File: src/rtl/dmem_port_arbiter_if.sv
`default_nettype none
// ============================================================================
// Module      : dmem_port_arbiter_if
// Description : Requester-side and data-memory-side signal bundle for
//               dmem_port_arbiter.
// Revision    : 1.0 - initial release
// ============================================================================
interface dmem_port_arbiter_if #(
    parameter int ADDR_W = 32
);
    // requester 0 (CPU load/store unit)
    logic              req0;
    logic              we0;
    logic [ADDR_W-1:0] addr0;
    logic [31:0]       wdata0;
    logic [3:0]        mask0;
    logic              gnt0;
    logic              done0;
    logic [31:0]       rdata0;
    // requester 1 (debug/DMA loader)
    logic              req1;
    logic              we1;
    logic [ADDR_W-1:0] addr1;
    logic [31:0]       wdata1;
    logic [3:0]        mask1;
    logic              gnt1;
    logic              done1;
    logic [31:0]       rdata1;
    // data memory
    logic [ADDR_W-1:0] mem_addr;
    logic [31:0]       mem_wdata;
    logic [3:0]        mem_sign_mask;
    logic              mem_memread;
    logic              mem_memwrite;
    logic [31:0]       mem_rdata;
    logic              mem_stall;

    modport slave (
        input  req0, we0, addr0, wdata0, mask0,
        input  req1, we1, addr1, wdata1, mask1,
        output gnt0, done0, rdata0,
        output gnt1, done1, rdata1,
        output mem_addr, mem_wdata, mem_sign_mask, mem_memread, mem_memwrite,
        input  mem_rdata, mem_stall
    );

    modport master (
        output req0, we0, addr0, wdata0, mask0,
        output req1, we1, addr1, wdata1, mask1,
        input  gnt0, done0, rdata0,
        input  gnt1, done1, rdata1,
        input  mem_addr, mem_wdata, mem_sign_mask, mem_memread, mem_memwrite,
        output mem_rdata, mem_stall
    );
endinterface
`default_nettype wire

File: src/rtl/dmem_port_arbiter.sv
`default_nettype none
// ============================================================================
// Module      : dmem_port_arbiter
// Description : Two-port arbiter in front of a single-port data memory; one
//               access in flight, sequenced IDLE -> ISSUE -> WAIT -> DONE.
//               Optional macro DMEM_ARB_FIXED_PRIO_EN: port 0 always wins.
// Revision    : 1.0 - initial release
// ============================================================================
module dmem_port_arbiter #(
    parameter int READ_LAT = 1,
    parameter int ADDR_W   = 32
) (
    input  wire logic          clk,
    input  wire logic          reset,
    dmem_port_arbiter_if.slave bus
);

    localparam logic [1:0] S_IDLE  = 2'd0;
    localparam logic [1:0] S_ISSUE = 2'd1;
    localparam logic [1:0] S_WAIT  = 2'd2;
    localparam logic [1:0] S_DONE  = 2'd3;

    localparam logic [2:0] C_LAT_INIT = 3'(READ_LAT - 1);

    logic [1:0]        r_state;
    logic [1:0]        w_next_state;
    logic              r_owner;
    logic              w_sel_owner;
    logic              r_we;
    logic [ADDR_W-1:0] r_addr;
    logic [31:0]       r_wdata;
    logic [3:0]        r_mask;
    logic [2:0]        r_cnt;
    logic [31:0]       r_rdata0;
    logic [31:0]       r_rdata1;
    logic              w_any_req;
    logic              w_wait_exit;

    assign w_any_req   = bus.req0 | bus.req1;
    assign w_wait_exit = (r_state == S_WAIT) && (r_cnt == 3'd0) && !bus.mem_stall;

`ifdef DMEM_ARB_FIXED_PRIO_EN
    // Port 1 only wins when port 0 is not requesting.
    always_comb begin
        w_sel_owner = ~bus.req0;
    end
`else
    logic r_last_owner;

    always_comb begin
        w_sel_owner = bus.req1;
        if (bus.req0 && bus.req1) begin
            w_sel_owner = ~r_last_owner;
        end
    end

    always_ff @(posedge clk or posedge reset) begin
        if (reset) begin
            r_last_owner <= 1'b1;
        end else if (r_state == S_DONE) begin
            r_last_owner <= r_owner;
        end
    end
`endif

    always_ff @(posedge clk or posedge reset) begin
        if (reset) begin
            r_state <= S_IDLE;
        end else begin
            r_state <= w_next_state;
        end
    end

    always_comb begin
        w_next_state = r_state;
        case (r_state)
            S_IDLE:  if (w_any_req) w_next_state = S_ISSUE;
            S_ISSUE: w_next_state = S_WAIT;
            S_WAIT:  if (w_wait_exit) w_next_state = S_DONE;
            S_DONE:  w_next_state = S_IDLE;
            default: w_next_state = S_IDLE;
        endcase
    end

    // Request capture and latency counter.
    always_ff @(posedge clk or posedge reset) begin
        if (reset) begin
            r_owner <= 1'b0;
            r_we    <= 1'b0;
            r_addr  <= '0;
            r_wdata <= 32'd0;
            r_mask  <= 4'd0;
            r_cnt   <= 3'd0;
        end else begin
            if ((r_state == S_IDLE) && w_any_req) begin
                r_owner <= w_sel_owner;
                r_we    <= w_sel_owner ? bus.we1    : bus.we0;
                r_addr  <= w_sel_owner ? bus.addr1  : bus.addr0;
                r_wdata <= w_sel_owner ? bus.wdata1 : bus.wdata0;
                r_mask  <= w_sel_owner ? bus.mask1  : bus.mask0;
            end
            if (r_state == S_ISSUE) begin
                r_cnt <= C_LAT_INIT;
            end else if ((r_state == S_WAIT) && (r_cnt != 3'd0)) begin
                r_cnt <= r_cnt - 3'd1;
            end
        end
    end

    // Load data is sampled on the WAIT->DONE edge and held until the next load.
    always_ff @(posedge clk or posedge reset) begin
        if (reset) begin
            r_rdata0 <= 32'd0;
            r_rdata1 <= 32'd0;
        end else if (w_wait_exit && !r_we) begin
            if (r_owner) begin
                r_rdata1 <= bus.mem_rdata;
            end else begin
                r_rdata0 <= bus.mem_rdata;
            end
        end
    end

    always_comb begin
        bus.gnt0         = 1'b0;
        bus.gnt1         = 1'b0;
        bus.done0        = 1'b0;
        bus.done1        = 1'b0;
        bus.mem_memread  = 1'b0;
        bus.mem_memwrite = 1'b0;
        case (r_state)
            S_ISSUE: begin
                bus.gnt0         = ~r_owner;
                bus.gnt1         = r_owner;
                bus.mem_memread  = ~r_we;
                bus.mem_memwrite = r_we;
            end
            S_DONE: begin
                bus.done0 = ~r_owner;
                bus.done1 = r_owner;
            end
            default: ;
        endcase
    end

    assign bus.mem_addr      = r_addr;
    assign bus.mem_wdata     = r_wdata;
    assign bus.mem_sign_mask = r_mask;
    assign bus.rdata0        = r_rdata0;
    assign bus.rdata1        = r_rdata1;

endmodule
`default_nettype wire

File: src/flat_wrapper.sv
// flat-port wrapper written by rule: the top's interface ports become plain ports
module dmem_port_arbiter_flat 
#(
    parameter int READ_LAT = 1,
    parameter int ADDR_W   = 32
)
  (clk, reset, bus_req0, bus_we0, bus_addr0, bus_wdata0, bus_mask0, bus_req1, bus_we1, bus_addr1, bus_wdata1, bus_mask1, bus_gnt0, bus_done0, bus_rdata0, bus_gnt1, bus_done1, bus_rdata1, bus_mem_addr, bus_mem_wdata, bus_mem_sign_mask, bus_mem_memread, bus_mem_memwrite, bus_mem_rdata, bus_mem_stall);
  dmem_port_arbiter_if #(.ADDR_W(ADDR_W)) bus_i ();
  input  wire logic clk;
  input  wire logic reset;
  input wire logic [$bits(bus_i.req0)-1:0] bus_req0;
  input wire logic [$bits(bus_i.we0)-1:0] bus_we0;
  input wire logic [$bits(bus_i.addr0)-1:0] bus_addr0;
  input wire logic [$bits(bus_i.wdata0)-1:0] bus_wdata0;
  input wire logic [$bits(bus_i.mask0)-1:0] bus_mask0;
  input wire logic [$bits(bus_i.req1)-1:0] bus_req1;
  input wire logic [$bits(bus_i.we1)-1:0] bus_we1;
  input wire logic [$bits(bus_i.addr1)-1:0] bus_addr1;
  input wire logic [$bits(bus_i.wdata1)-1:0] bus_wdata1;
  input wire logic [$bits(bus_i.mask1)-1:0] bus_mask1;
  output wire logic [$bits(bus_i.gnt0)-1:0] bus_gnt0;
  output wire logic [$bits(bus_i.done0)-1:0] bus_done0;
  output wire logic [$bits(bus_i.rdata0)-1:0] bus_rdata0;
  output wire logic [$bits(bus_i.gnt1)-1:0] bus_gnt1;
  output wire logic [$bits(bus_i.done1)-1:0] bus_done1;
  output wire logic [$bits(bus_i.rdata1)-1:0] bus_rdata1;
  output wire logic [$bits(bus_i.mem_addr)-1:0] bus_mem_addr;
  output wire logic [$bits(bus_i.mem_wdata)-1:0] bus_mem_wdata;
  output wire logic [$bits(bus_i.mem_sign_mask)-1:0] bus_mem_sign_mask;
  output wire logic [$bits(bus_i.mem_memread)-1:0] bus_mem_memread;
  output wire logic [$bits(bus_i.mem_memwrite)-1:0] bus_mem_memwrite;
  input wire logic [$bits(bus_i.mem_rdata)-1:0] bus_mem_rdata;
  input wire logic [$bits(bus_i.mem_stall)-1:0] bus_mem_stall;
  assign bus_i.req0 = bus_req0;
  assign bus_i.we0 = bus_we0;
  assign bus_i.addr0 = bus_addr0;
  assign bus_i.wdata0 = bus_wdata0;
  assign bus_i.mask0 = bus_mask0;
  assign bus_i.req1 = bus_req1;
  assign bus_i.we1 = bus_we1;
  assign bus_i.addr1 = bus_addr1;
  assign bus_i.wdata1 = bus_wdata1;
  assign bus_i.mask1 = bus_mask1;
  assign bus_gnt0 = bus_i.gnt0;
  assign bus_done0 = bus_i.done0;
  assign bus_rdata0 = bus_i.rdata0;
  assign bus_gnt1 = bus_i.gnt1;
  assign bus_done1 = bus_i.done1;
  assign bus_rdata1 = bus_i.rdata1;
  assign bus_mem_addr = bus_i.mem_addr;
  assign bus_mem_wdata = bus_i.mem_wdata;
  assign bus_mem_sign_mask = bus_i.mem_sign_mask;
  assign bus_mem_memread = bus_i.mem_memread;
  assign bus_mem_memwrite = bus_i.mem_memwrite;
  assign bus_i.mem_rdata = bus_mem_rdata;
  assign bus_i.mem_stall = bus_mem_stall;
  dmem_port_arbiter #(.READ_LAT(READ_LAT), .ADDR_W(ADDR_W)) u_core (.clk(clk), .reset(reset), .bus(bus_i));
endmodule
File: config.mk
export PLATFORM = ihp-sg13g2
export DESIGN_NAME = dmem_port_arbiter_flat
export DESIGN_NICKNAME = d
export VERILOG_FILES = /design/src/rtl/dmem_port_arbiter_if.sv /design/src/rtl/dmem_port_arbiter.sv /design/src/flat_wrapper.sv
export SDC_FILE = /design/constraint.sdc
export NUM_CORES = 1
export LEC_CHECK = 0
export ABC_AREA = 1
export BUFFER_PORTS_ARGS = -buffer_cell sg13g2_buf_2
export CELL_PAD_IN_SITES_DETAIL_PLACEMENT = 0
export CELL_PAD_IN_SITES_GLOBAL_PLACEMENT = 1
export CORE_UTILIZATION = 34
export CTS_BUF_LIST = sg13g2_buf_2
export DETAILED_ROUTE_END_ITERATION = 6
export PLACE_DENSITY_LB_ADDON = 0.1
export SLEW_MARGIN = 0
export SYNTH_ARGS = -nofsm -noshare
export SYNTH_HDL_FRONTEND = slang
export SYNTH_SLANG_ARGS = --single-unit
File: constraint.sdc
create_clock -name clk -period 2.9 [get_ports clk]
set_input_delay 0.145 -clock clk [delete_from_list [all_inputs] [get_ports clk]]
set_output_delay 0.145 -clock clk [all_outputs]
set_load 0.05 [all_outputs]
==> results of run 1 <==
final timing paths:
check                                            startpoint                                   to  slack [ps]
setup / recovery            u_core.r_last_owner$_DFFE_PP1P_   u_core.bus.mem_addr[7]$_DFFE_PP0P_        1060
hold / removal                                        reset   u_core.bus.mem_addr[9]$_DFFE_PP0P_          50
setup reg to reg            u_core.r_last_owner$_DFFE_PP1P_   u_core.bus.mem_addr[7]$_DFFE_PP0P_        1060
hold reg to reg            u_core.bus.rdata0[4]$_DFFE_PP0P_     u_core.bus.rdata0[4]$_DFFE_PP0P_         290
max in group asynchronous                             reset  u_core.bus.mem_addr[26]$_DFFE_PP0P_        1920
min in group clk                          bus_mem_rdata[31]    u_core.bus.rdata0[31]$_DFFE_PP0P_         270
registers in the layout (all words and copies together) (netlist names):
register	cells
u_core.r_state	2
u_core.bus.rdata0	32
u_core.bus.mem_sign_mask	4
u_core.bus.mem_addr	32
u_core.r_owner	1
u_core.r_cnt	3
u_core.r_we	1
u_core.bus.mem_wdata	32
u_core.bus.rdata1	32
u_core.r_last_owner	1
metal layers:
metal	vias to the layer above	track usage, %	share of wire [%]
Metal2	3186	22.2	50
Metal3	146	16.0	47
Metal1	3661	-	-
Metal5	-	0	0
Metal4	0	0.316	2.7
kinds of logic after synthesis:
family	count (synthesis)	synth area share, %
buf+inv	139	9.10
flops	140	58.6
simple gates	286	19.9
xor+xnor	1	0.124
compound gates	145	12.3
synth_stat cells, types with 2 or more instances:
| cell | count |
|---|---|
| nand2_1 | 204 |
| nor2_2 | 2 |
| nand3_1 | 4 |
| buf_2 | 13 |
| a21oi_1 | 72 |
| a22oi_1 | 69 |
| buf_1 | 30 |
| buf_8 | 5 |
| nand4_1 | 64 |
| inv_1 | 77 |
| dfrbpq_1 | 140 |
| nor2_1 | 9 |
| buf_4 | 12 |
| o21ai_1 | 4 |
power by group:
part           internal, mW  total (mW)  switching [mW]
logic                  1.68        4.30            2.62
registers              3.80        4.11           0.302
clock network         0.345       0.839           0.493
total                  5.83        9.24            3.41
layout make-up:
cell class	instances	area, sq um	share of cell area [%]
Multi-Input combinational cell	432	3780	21.1
Inverter	79	437	2.43
Sequential cell	140	6860	38.2
Clock buffer	49	445	2.47
Timing Repair Buffer	588	6390	35.5
Clock inverter	12	65.3	0.363
layout by cell type, fill, tap and decap left out:
cell           instances
nand2_1              204
buf_1                104
a22oi_1               69
nand3_1                4
a21oi_1               72
inv_1                 89
xnor2_1                1
nor2_2                 2
nor3_1                 1
dfrbpq_1             140
nor2b_1                1
inv_2                  1
inv_4                  1
nand2_2                1
o21ai_1                4
buf_2                362
nand4_1               64
dlygate4sd3_1        171
nor2_1                 9
timing repair:
item / in CTS / in global routing
hold buffers: 171 / 0
gates resized for setup: 0 / 0
endpoints found under the hold margin: 134 / 0
critical path: stages, from the launching register on:
cell and delay [ps]:
dfrbpq_1 180, inv_1 40, nand2_1 50, nand2_1 90
buf_1 190, buf_1 190, buf_1 210, buf_1 200
a21oi_1 100, a22oi_1 80, dlygate4sd3_1 380
through the flow:
step	total power, mW	setup slack, ps	std cells	instance area (sq um)
after floorplan	6.52	158	711	11700
after global routing	9.70	870	1300	18000
after global placement	7.65	1300	1068	14700
after CTS	9.26	1060	1300	18000
after detailed placement	7.65	1290	1068	14700
final	9.24	1060	1300	18000
==> run metrics, run 1 <==
Area growth syn-to-layout=53.5%; worst hold margin=52.4 ps; LEAKAGE=1100 nW; Worst Path Max Fanout=8; synthesized instance count=711; CP endpoint kind=flip-flop; share of cells above drive strength 1=28.2%; CTS max path bufs=3; initial antenna violation count=0; Detailed Routing Iterations Pass 1=4; die height=221 um; Setup crit start kind=flip-flop; max-fanout violation count=1; Clock Latency Late Sink=440 ps; Synth Cell Area=0.0117 sq mm; Max-slew headroom=83.8%; mean cell area of the mapped netlist=16.5 sq um; Syn Nets=886; Top FF cell, synth=dfrbpq_1; Post-DP HPWL=26.8 mm; Diodes inserted=0; Fmax=543 MHz; warnings from Yosys=1; final worst path period need=1840 ps; Root Driver=buf_2; Top-Level Pins=313; Worst Path Required=3210 ps; Tot GR Track Use=9.47%; DR iter-0 viols=326; starting density of the core=34.8%; Setup TNS=0 ps; Crit Path Class=flip-flop to flip-flop; path type of the worst min-delay path=input pin to async pin; Final Max Slew Viols=0; WL final=35.3 mm; drt drc=0; Overflow after GRT=0; Final ANT Viol Nets=0; CTS clk-pin slew, worst paths=60 ps; post-synthesis sequential area ratio=58.6%; final clock skew=23.7 ps; Cell variety after synth=20; Routed wire per std cell=27.1 um; Max IR drop VDD=6.51 mV; htree depth=5; failing checks=fanout limit; Filler cells=1,979; Metal2 wire length=17.6 mm; Max-Cap Viols=0; Final Hold Fails=0; first-pass GRT wire length=52.4 mm; post-layout util=53.5%; vias in the first global route=7,413; status=complete, but fails checks; post-CTS setup buffer count=0; final-report setup violation count=0; Die X-Extent=221 um; post-synth top area cell=dfrbpq_1; Tcrit/Tclk final=63.6%; FF+latch count, synth=140; post-DR vias/cell=5.38; synth top area cells=dfrbpq_1 59%, nand2_1 13%, a22oi_1 6.4%; RSZ-0062 raised after global routing=no; worst-margin pin slew=405 ps; share of the synthesized area in the top cell type=58.6%; DR WL Metal3=16.7 mm; PortBufs=312; CTS tree=built; Final nets=1,465; WL Metal4=963 um; Well Taps=0; clk sinks=140; CTS Buf Count=49; die area=0.0487 sq mm; Vias=6,993; R2R depth=10; Final GP Congestion=0.615; largest net degree at the start of global routing=17; core area=0.0336 sq mm; WP data arrival=2160 ps; Power Density=514 mW/mm^2; Row Count=48
No activity file was read; power rests on OpenSTA's default activity.
==> run 2: changes to the inputs <==
--- a/config.mk
+++ b/config.mk
@@ -5,11 +5,11 @@
 export SDC_FILE = /design/constraint.sdc
 export NUM_CORES = 1
 export LEC_CHECK = 0
-export ABC_AREA = 1
+export ABC_AREA = 0
 export BUFFER_PORTS_ARGS = -buffer_cell sg13g2_buf_2
 export CELL_PAD_IN_SITES_DETAIL_PLACEMENT = 0
 export CELL_PAD_IN_SITES_GLOBAL_PLACEMENT = 1
-export CORE_UTILIZATION = 34
+export CORE_UTILIZATION = 36
 export CTS_BUF_LIST = sg13g2_buf_2
 export DETAILED_ROUTE_END_ITERATION = 6
 export PLACE_DENSITY_LB_ADDON = 0.1
==> constraint.sdc (replaced) <==
create_clock -name clk -period 1.5 [get_ports clk]
set_input_delay 0.075 -clock clk [delete_from_list [all_inputs] [get_ports clk]]
set_output_delay 0.075 -clock clk [all_outputs]
set_load 0.05 [all_outputs]
==> run 2 against run 1 <==
  * The flow still finishes with violations (fanout limit)
  * Via count is 4.1% higher
  * First-iteration DRC count up 56%
  * Clock-buffer cell count did not move
  * Highest routed layer unchanged
==> run metrics, run 2 <==
Tot GR Track Use=9.94%; FF+latch count, synth=140; initial antenna violation count=0; failing checks=fanout limit; Min-Delay Endpoint=u_core.bus.mem_wdata[2]$_DFFE_PP0P_; R2R depth=6; Well Taps=0; Clock Latency Late Sink=440 ps; main combinational cell family by area after synthesis=compound AO/OA/AOI/OAI gates; Compound-Gate Fraction of Synth Area=19.6%; Vias=7,278; final worst path period need=1440 ps; status=complete, but fails checks; CP endpoint kind=flip-flop; Multi-input gate area=0.00450 sq mm; Fmax=695 MHz; largest net degree at the start of global routing=17; RSZ-0062 raised after global routing=no; CTS clk-pin slew, worst paths=60 ps; final clock skew=17.8 ps; die area=0.0494 sq mm; slack of the critical path=61.8 ps; Die X-Extent=222 um; worst r2r src=u_core.r_state[0]$_DFFE_PP0P_; Detailed Routing Iterations Pass 1=5; Post-synth top cells=140 x dfrbpq_1, 73 x o21ai_1, 72 x inv_1, 70 x a22oi_1; R2R Setup Slk=60 ps; Final ANT Viol Nets=0; final-report setup violation count=0; CTS Buf Count=49; core area=0.0346 sq mm; post-layout util=54.9%; most frequent cells in the layout=368 x buf_2, 173 x dlygate4sd3_1, 140 x dfrbpq_1, 117 x buf_1, 83 x inv_1; count leader, synth=dfrbpq_1; vias in the first global route=7,834; CTS max path bufs=3; Filler cells=1,926; Row Count=49; hold_sp=bus_req1; DR iter-0 viols=508; worst-margin pin slew=308 ps; PortBufs=312; WP data arrival=1770 ps; post-synthesis sequential area ratio=54.4%; Synth Cell Area=0.0126 sq mm; die height=222 um; Final nets=1,431; pre-CTS WS=148 ps; commonest non-fill, non-tap cell in the layout=buf_2; Crit Path Class=flip-flop to flip-flop; synthesized instance count=662; share of the synthesized area in the top cell type=54.4%; Inst Count DP=1,032; LEAKAGE=1120 nW; Top FF cell, synth=dfrbpq_1; Max-Cap Viols=0; first-pass GRT wire length=55.9 mm; Area growth syn-to-layout=50.4%; Tcrit/Tclk final=95.9%; Register Area=0.00686 sq mm; xor-xnor portion of the synthesized cell area=0%; Final Hold Fails=0; Setup TNS=0 ps; Worst Path Required=1830 ps; share of cells above drive strength 1=30.1%; Max IR drop VDD=14.5 mV; drt drc=0; Top-Level Pins=313; CTS tree=built; Overflow after GRT=0; max-fanout violation count=1; Power Density=897 mW/mm^2; warnings from Yosys=1; simple logic cell fraction of the synthesized area=6.83%; path type of the worst min-delay path=input pin to flip-flop; Max-slew headroom=87.7%; Root Driver=buf_2; Final GP Congestion=0.586; clk sinks=140; htree depth=5; Tot Pwr=17.0 mW; post-DR vias/cell=5.75; synth top area cells=dfrbpq_1 54%, mux2_1 9.2%, a221oi_1 7.9%; Final Max Slew Viols=0; mux share of post-synthesis cell area=9.21%; post-synth top area cell=dfrbpq_1; WL final=38.1 mm; Diodes inserted=0; starting density of the core=36.5%; Post-Layout Cell Count=1,266; end of the worst register-to-register path=u_core.bus.mem_addr[7]$_DFFE_PP0P_; Routed wire per std cell=30.1 um; Setup crit start kind=flip-flop; Syn Nets=837; Post-DP HPWL=29.2 mm; Cell variety after synth=25; Worst Path Max Fanout=8; mean cell area of the mapped netlist=19.1 sq um; hold path cells=4
==> run 2: cell types whose count changed after synthesis, sizes merged, moves of 63 or more <==
cell    before  now
and2         0   69
a221oi       0   69
a21oi       72    1
nand2      205    4
nand4       64    1
mux2         0   64
o21ai        4   73
==> run 2: stage by stage <==
step / instance area, sq um / hold WS (ps)
after CTS: 19000 / 55.4
after global placement: 15600 / 254
after detailed placement: 15600 / 257
final: 19000 / 47.4
after global routing: 19000 / 26.7
after floorplan: 12600 / 180
==> run 2: metal layers <==
metal,GRT usage [%],vias to the layer above,wire length (um)
Metal4,0.213,0,1290
Metal3,16.1,174,17500
Metal2,24.3,3414,19300
Metal1,-,3690,-
Metal5,0,-,0
==> run 2: timing repair <==
action,in CTS,in global routing
endpoints found under the hold margin,137,0
hold buffers,173,0
setup endpoints to repair,0,4
resized for setup,0,3
setup buffers,0,0
==> run 2: layout make-up <==
class / instances / area share, %
clock inverter: 12 / 0.344
timing repair buffer: 615 / 35.2
multi-input combinational: 376 / 23.7
inverter: 74 / 2.21
clock buffer: 49 / 2.34
sequential: 140 / 36.1
==> run 2: logic make-up after synthesis <==
logic type	after synthesis
flip-flops	140
AO/OA/AOI/OAI	216
multiplexers	64
buffers and inverters	146
AND/OR/NAND/NOR	96
==> run 2: critical path, cell delays in order, from the launching register on <==
cell and delay, ps:
dfrbpq_1 250, or2_2 220, buf_1 110, buf_1 130
a221oi_1 140, a22oi_1 90, dlygate4sd3_1 390
==> run 2: worst max path at each step <==
stage	start	end	slack (ps)	cells after the start
2_1_floorplan	u_core.r_state[1]$_DFFE_PP0P_	u_core.bus.rdata0[0]$_DFFE_PP0P_	550	5
5_1_grt	u_core.r_last_owner$_DFFE_PP1P_	u_core.bus.mem_addr[11]$_DFFE_PP0P_	6	7
3_3_place_gp	u_core.r_state[0]$_DFFE_PP0P_	u_core.bus.mem_wdata[25]$_DFFE_PP0P_	250	5
3_5_place_dp	u_core.r_state[0]$_DFFE_PP0P_	u_core.bus.mem_wdata[29]$_DFFE_PP0P_	150	5
6_report	u_core.r_state[0]$_DFFE_PP0P_	u_core.bus.mem_addr[7]$_DFFE_PP0P_	60	6
4_1_cts	u_core.r_last_owner$_DFFE_PP1P_	u_core.bus.mem_addr[6]$_DFFE_PP0P_	6	6
==> run 2: power by group <==
group / internal (mW) / switching (mW)
logic: 2.52 / 4.84
clock network: 0.667 / 0.970
registers: 7.37 / 0.642
total: 10.6 / 6.45
==> run 3: changes to the inputs <==
--- a/config.mk
+++ b/config.mk
@@ -9,9 +9,9 @@
 export BUFFER_PORTS_ARGS = -buffer_cell sg13g2_buf_2
 export CELL_PAD_IN_SITES_DETAIL_PLACEMENT = 0
 export CELL_PAD_IN_SITES_GLOBAL_PLACEMENT = 1
-export CORE_UTILIZATION = 36
-export CTS_BUF_LIST = sg13g2_buf_2
+export CORE_UTILIZATION = 35
 export DETAILED_ROUTE_END_ITERATION = 6
+export HOLD_SLACK_MARGIN = 0.08
 export PLACE_DENSITY_LB_ADDON = 0.1
 export SLEW_MARGIN = 0
 export SYNTH_ARGS = -nofsm -noshare
==> run 3 against run 2 <==
  * Clock power rose to 2.8 times the previous value
  * Die area up 2.4%
  * Total power increased by 18%
  * Critical endpoint is now u_core.bus.mem_addr[28]$_DFFE_PP0P_
  * Via count fell by 0.80%
  * Worst setup slack better by 18 ps
  * The flow still finishes with violations (fanout limit)
  * Register-to-register slack improved by 20 ps
==> run metrics, run 3 (synthesis results as in run 2) <==
WL final=38.8 mm; die area=0.0506 sq mm; PortBufs=312; CTS clk-pin slew, worst paths=30 ps; WL Metal4=822 um; DR iter-0 viols=439; Max-slew headroom=89.3%; first-pass GRT wire length=57.2 mm; Max-Cap Viols=0; status=complete, but fails checks; CTS Buf Count=49; clk sinks=140; initial antenna violation count=0; Final nets=1,431; Filler cells=1,827; slowest cell delay on critical path=380 ps; Top-Level Pins=313; vias in the first global route=7,754; failing checks=fanout limit; commonest non-fill, non-tap cell in the layout=buf_2; starting density of the core=36.0%; Metal2 wire length=20.1 mm; Die X-Extent=225 um; Metal2 usage=24.1%; Final ANT Viol Nets=0; R2R Setup Slk=80 ps; CTS max path bufs=3; Post-DP HPWL=29.8 mm; Top Usage Layer GRT=Metal2; Post-Layout Cell Count=1,266; Worst Setup EP=u_core.bus.mem_addr[28]$_DFFE_PP0P_; end of the worst register-to-register path=u_core.bus.mem_addr[28]$_DFFE_PP0P_; htree depth=5; worst r2r src=u_core.r_state[0]$_DFFE_PP0P_; largest net degree at the start of global routing=17; Detailed Routing Iterations Pass 1=4; Setup crit start kind=flip-flop; Root Driver=buf_8; most frequent cells in the layout=324 x buf_2, 170 x dlygate4sd3_1, 140 x dfrbpq_1, 116 x buf_1, 83 x inv_1; R2R depth=5; Clock Latency Late Sink=370 ps; Register Area=0.00686 sq mm; Area growth syn-to-layout=58.6%; Routed wire per std cell=30.6 um; Final Hold Fails=0; Tot GR Track Use=9.93%; final-report setup violation count=0; CTS tree=built; path type of the worst min-delay path=input pin to flip-flop; Final Max Slew Viols=0; DR WL Metal3=17.9 mm; Diodes inserted=0; Overflow after GRT=0; Worst Path Required=1750 ps; Multi-input gate area=0.00450 sq mm; WP data arrival=1670 ps; Inst Count DP=1,035; final worst path period need=1420 ps; post-DR vias/cell=5.70; share of cells above drive strength 1=30.4%; Final GP Congestion=0.592; crit path cell chain=or2_1, a21o_2, buf_1, a22oi_1, dlygate4sd3_1; Worst Path Max Fanout=8; drt drc=0; Max IR drop VDD=17.9 mV; die height=225 um; Tcrit/Tclk final=94.7%; Metal3 usage=16.2%; LEAKAGE=1130 nW; final clock skew=6.76 ps; Worst path slowest cell=dlygate4sd3_1; Power Density=1010 mW/mm^2; CP endpoint kind=flip-flop; core area=0.0350 sq mm; Vias=7,220; Crit Path Class=flip-flop to flip-flop; Row Count=49; Fmax=704 MHz; worst-margin pin slew=268 ps; GR Util Metal4=0.216%; Well Taps=0; Setup TNS=0 ps; Critical Path Start=u_core.r_state[0]$_DFFE_PP0P_; RSZ-0062 raised after global routing=no; max-fanout violation count=1
[run 3: worst min-delay path by stage]
| stage | start | to | slack, ps | cells after the start |
|---|---|---|---|---|
| after global routing | reset | u_core.bus.rdata0[29]$_DFFE_PP0P_ | 100 | 3 |
| after global placement | bus_wdata0[12] | u_core.bus.mem_wdata[12]$_DFFE_PP0P_ | 260 | 3 |
| after detailed placement | bus_wdata0[23] | u_core.bus.mem_wdata[23]$_DFFE_PP0P_ | 260 | 3 |
| final | bus_we1 | u_core.r_we$_DFFE_PP0P_ | 90 | 4 |
| after floorplan | bus_addr0[14] | u_core.bus.mem_addr[14]$_DFFE_PP0P_ | 180 | 2 |
| after CTS | reset | u_core.bus.rdata0[29]$_DFFE_PP0P_ | 90 | 3 |
[run 3: timing repair]
item	in CTS	in global routing
endpoints found under the setup margin	0	8
hold endpoints to repair	134	0
hold buffers	170	0
setup buffers	0	0
gates resized for setup	0	4
[run 3: worst max-delay path: cells and delay by family (launching register included)]
family,cells,cell delay (ps)
compound gates,2,320
buf+inv,2,540
flops,1,240
simple gates,1,200
[run 3: layout make-up]
type | count | area share (%)
Sequential cell | 140 | 34.3
Timing Repair Buffer | 615 | 33.3
Multi-Input combinational cell | 376 | 22.5
Clock buffer | 49 | 7.52
Inverter | 74 | 2.09
Clock inverter | 12 | 0.326
[run 3: routing by layer]
metal   up-vias  part of all wire, %
Metal1     3708                    -
Metal2     3384                   52
Metal3      125                   46
Metal4        3                  2.1
Metal5        -                0.010
[run 3: power breakdown]
group	switching [mW]	total [mW]	internal [mW]
sequential	0.670	8.09	7.42
clock	1.35	4.54	3.18
combinational	4.86	7.48	2.63
[run 3: through the flow]
step | cell area, sq um | hold slack [ps] | total power [mW] | setup slack [ps] | utilization (%)
final | 20000 | 89.9 | 20.1 | 80.0 | 57.1
after global routing | 20000 | 98.5 | 20.9 | 8.38 | 57.1
after CTS | 20000 | 92.9 | 20.2 | 10.9 | 57.1
after detailed placement | 15700 | 257 | 15.1 | 159 | 44.7
after global placement | 15600 | 257 | 15.1 | 273 | 44.7
after floorplan | 12600 | 180 | 12.9 | 550 | -
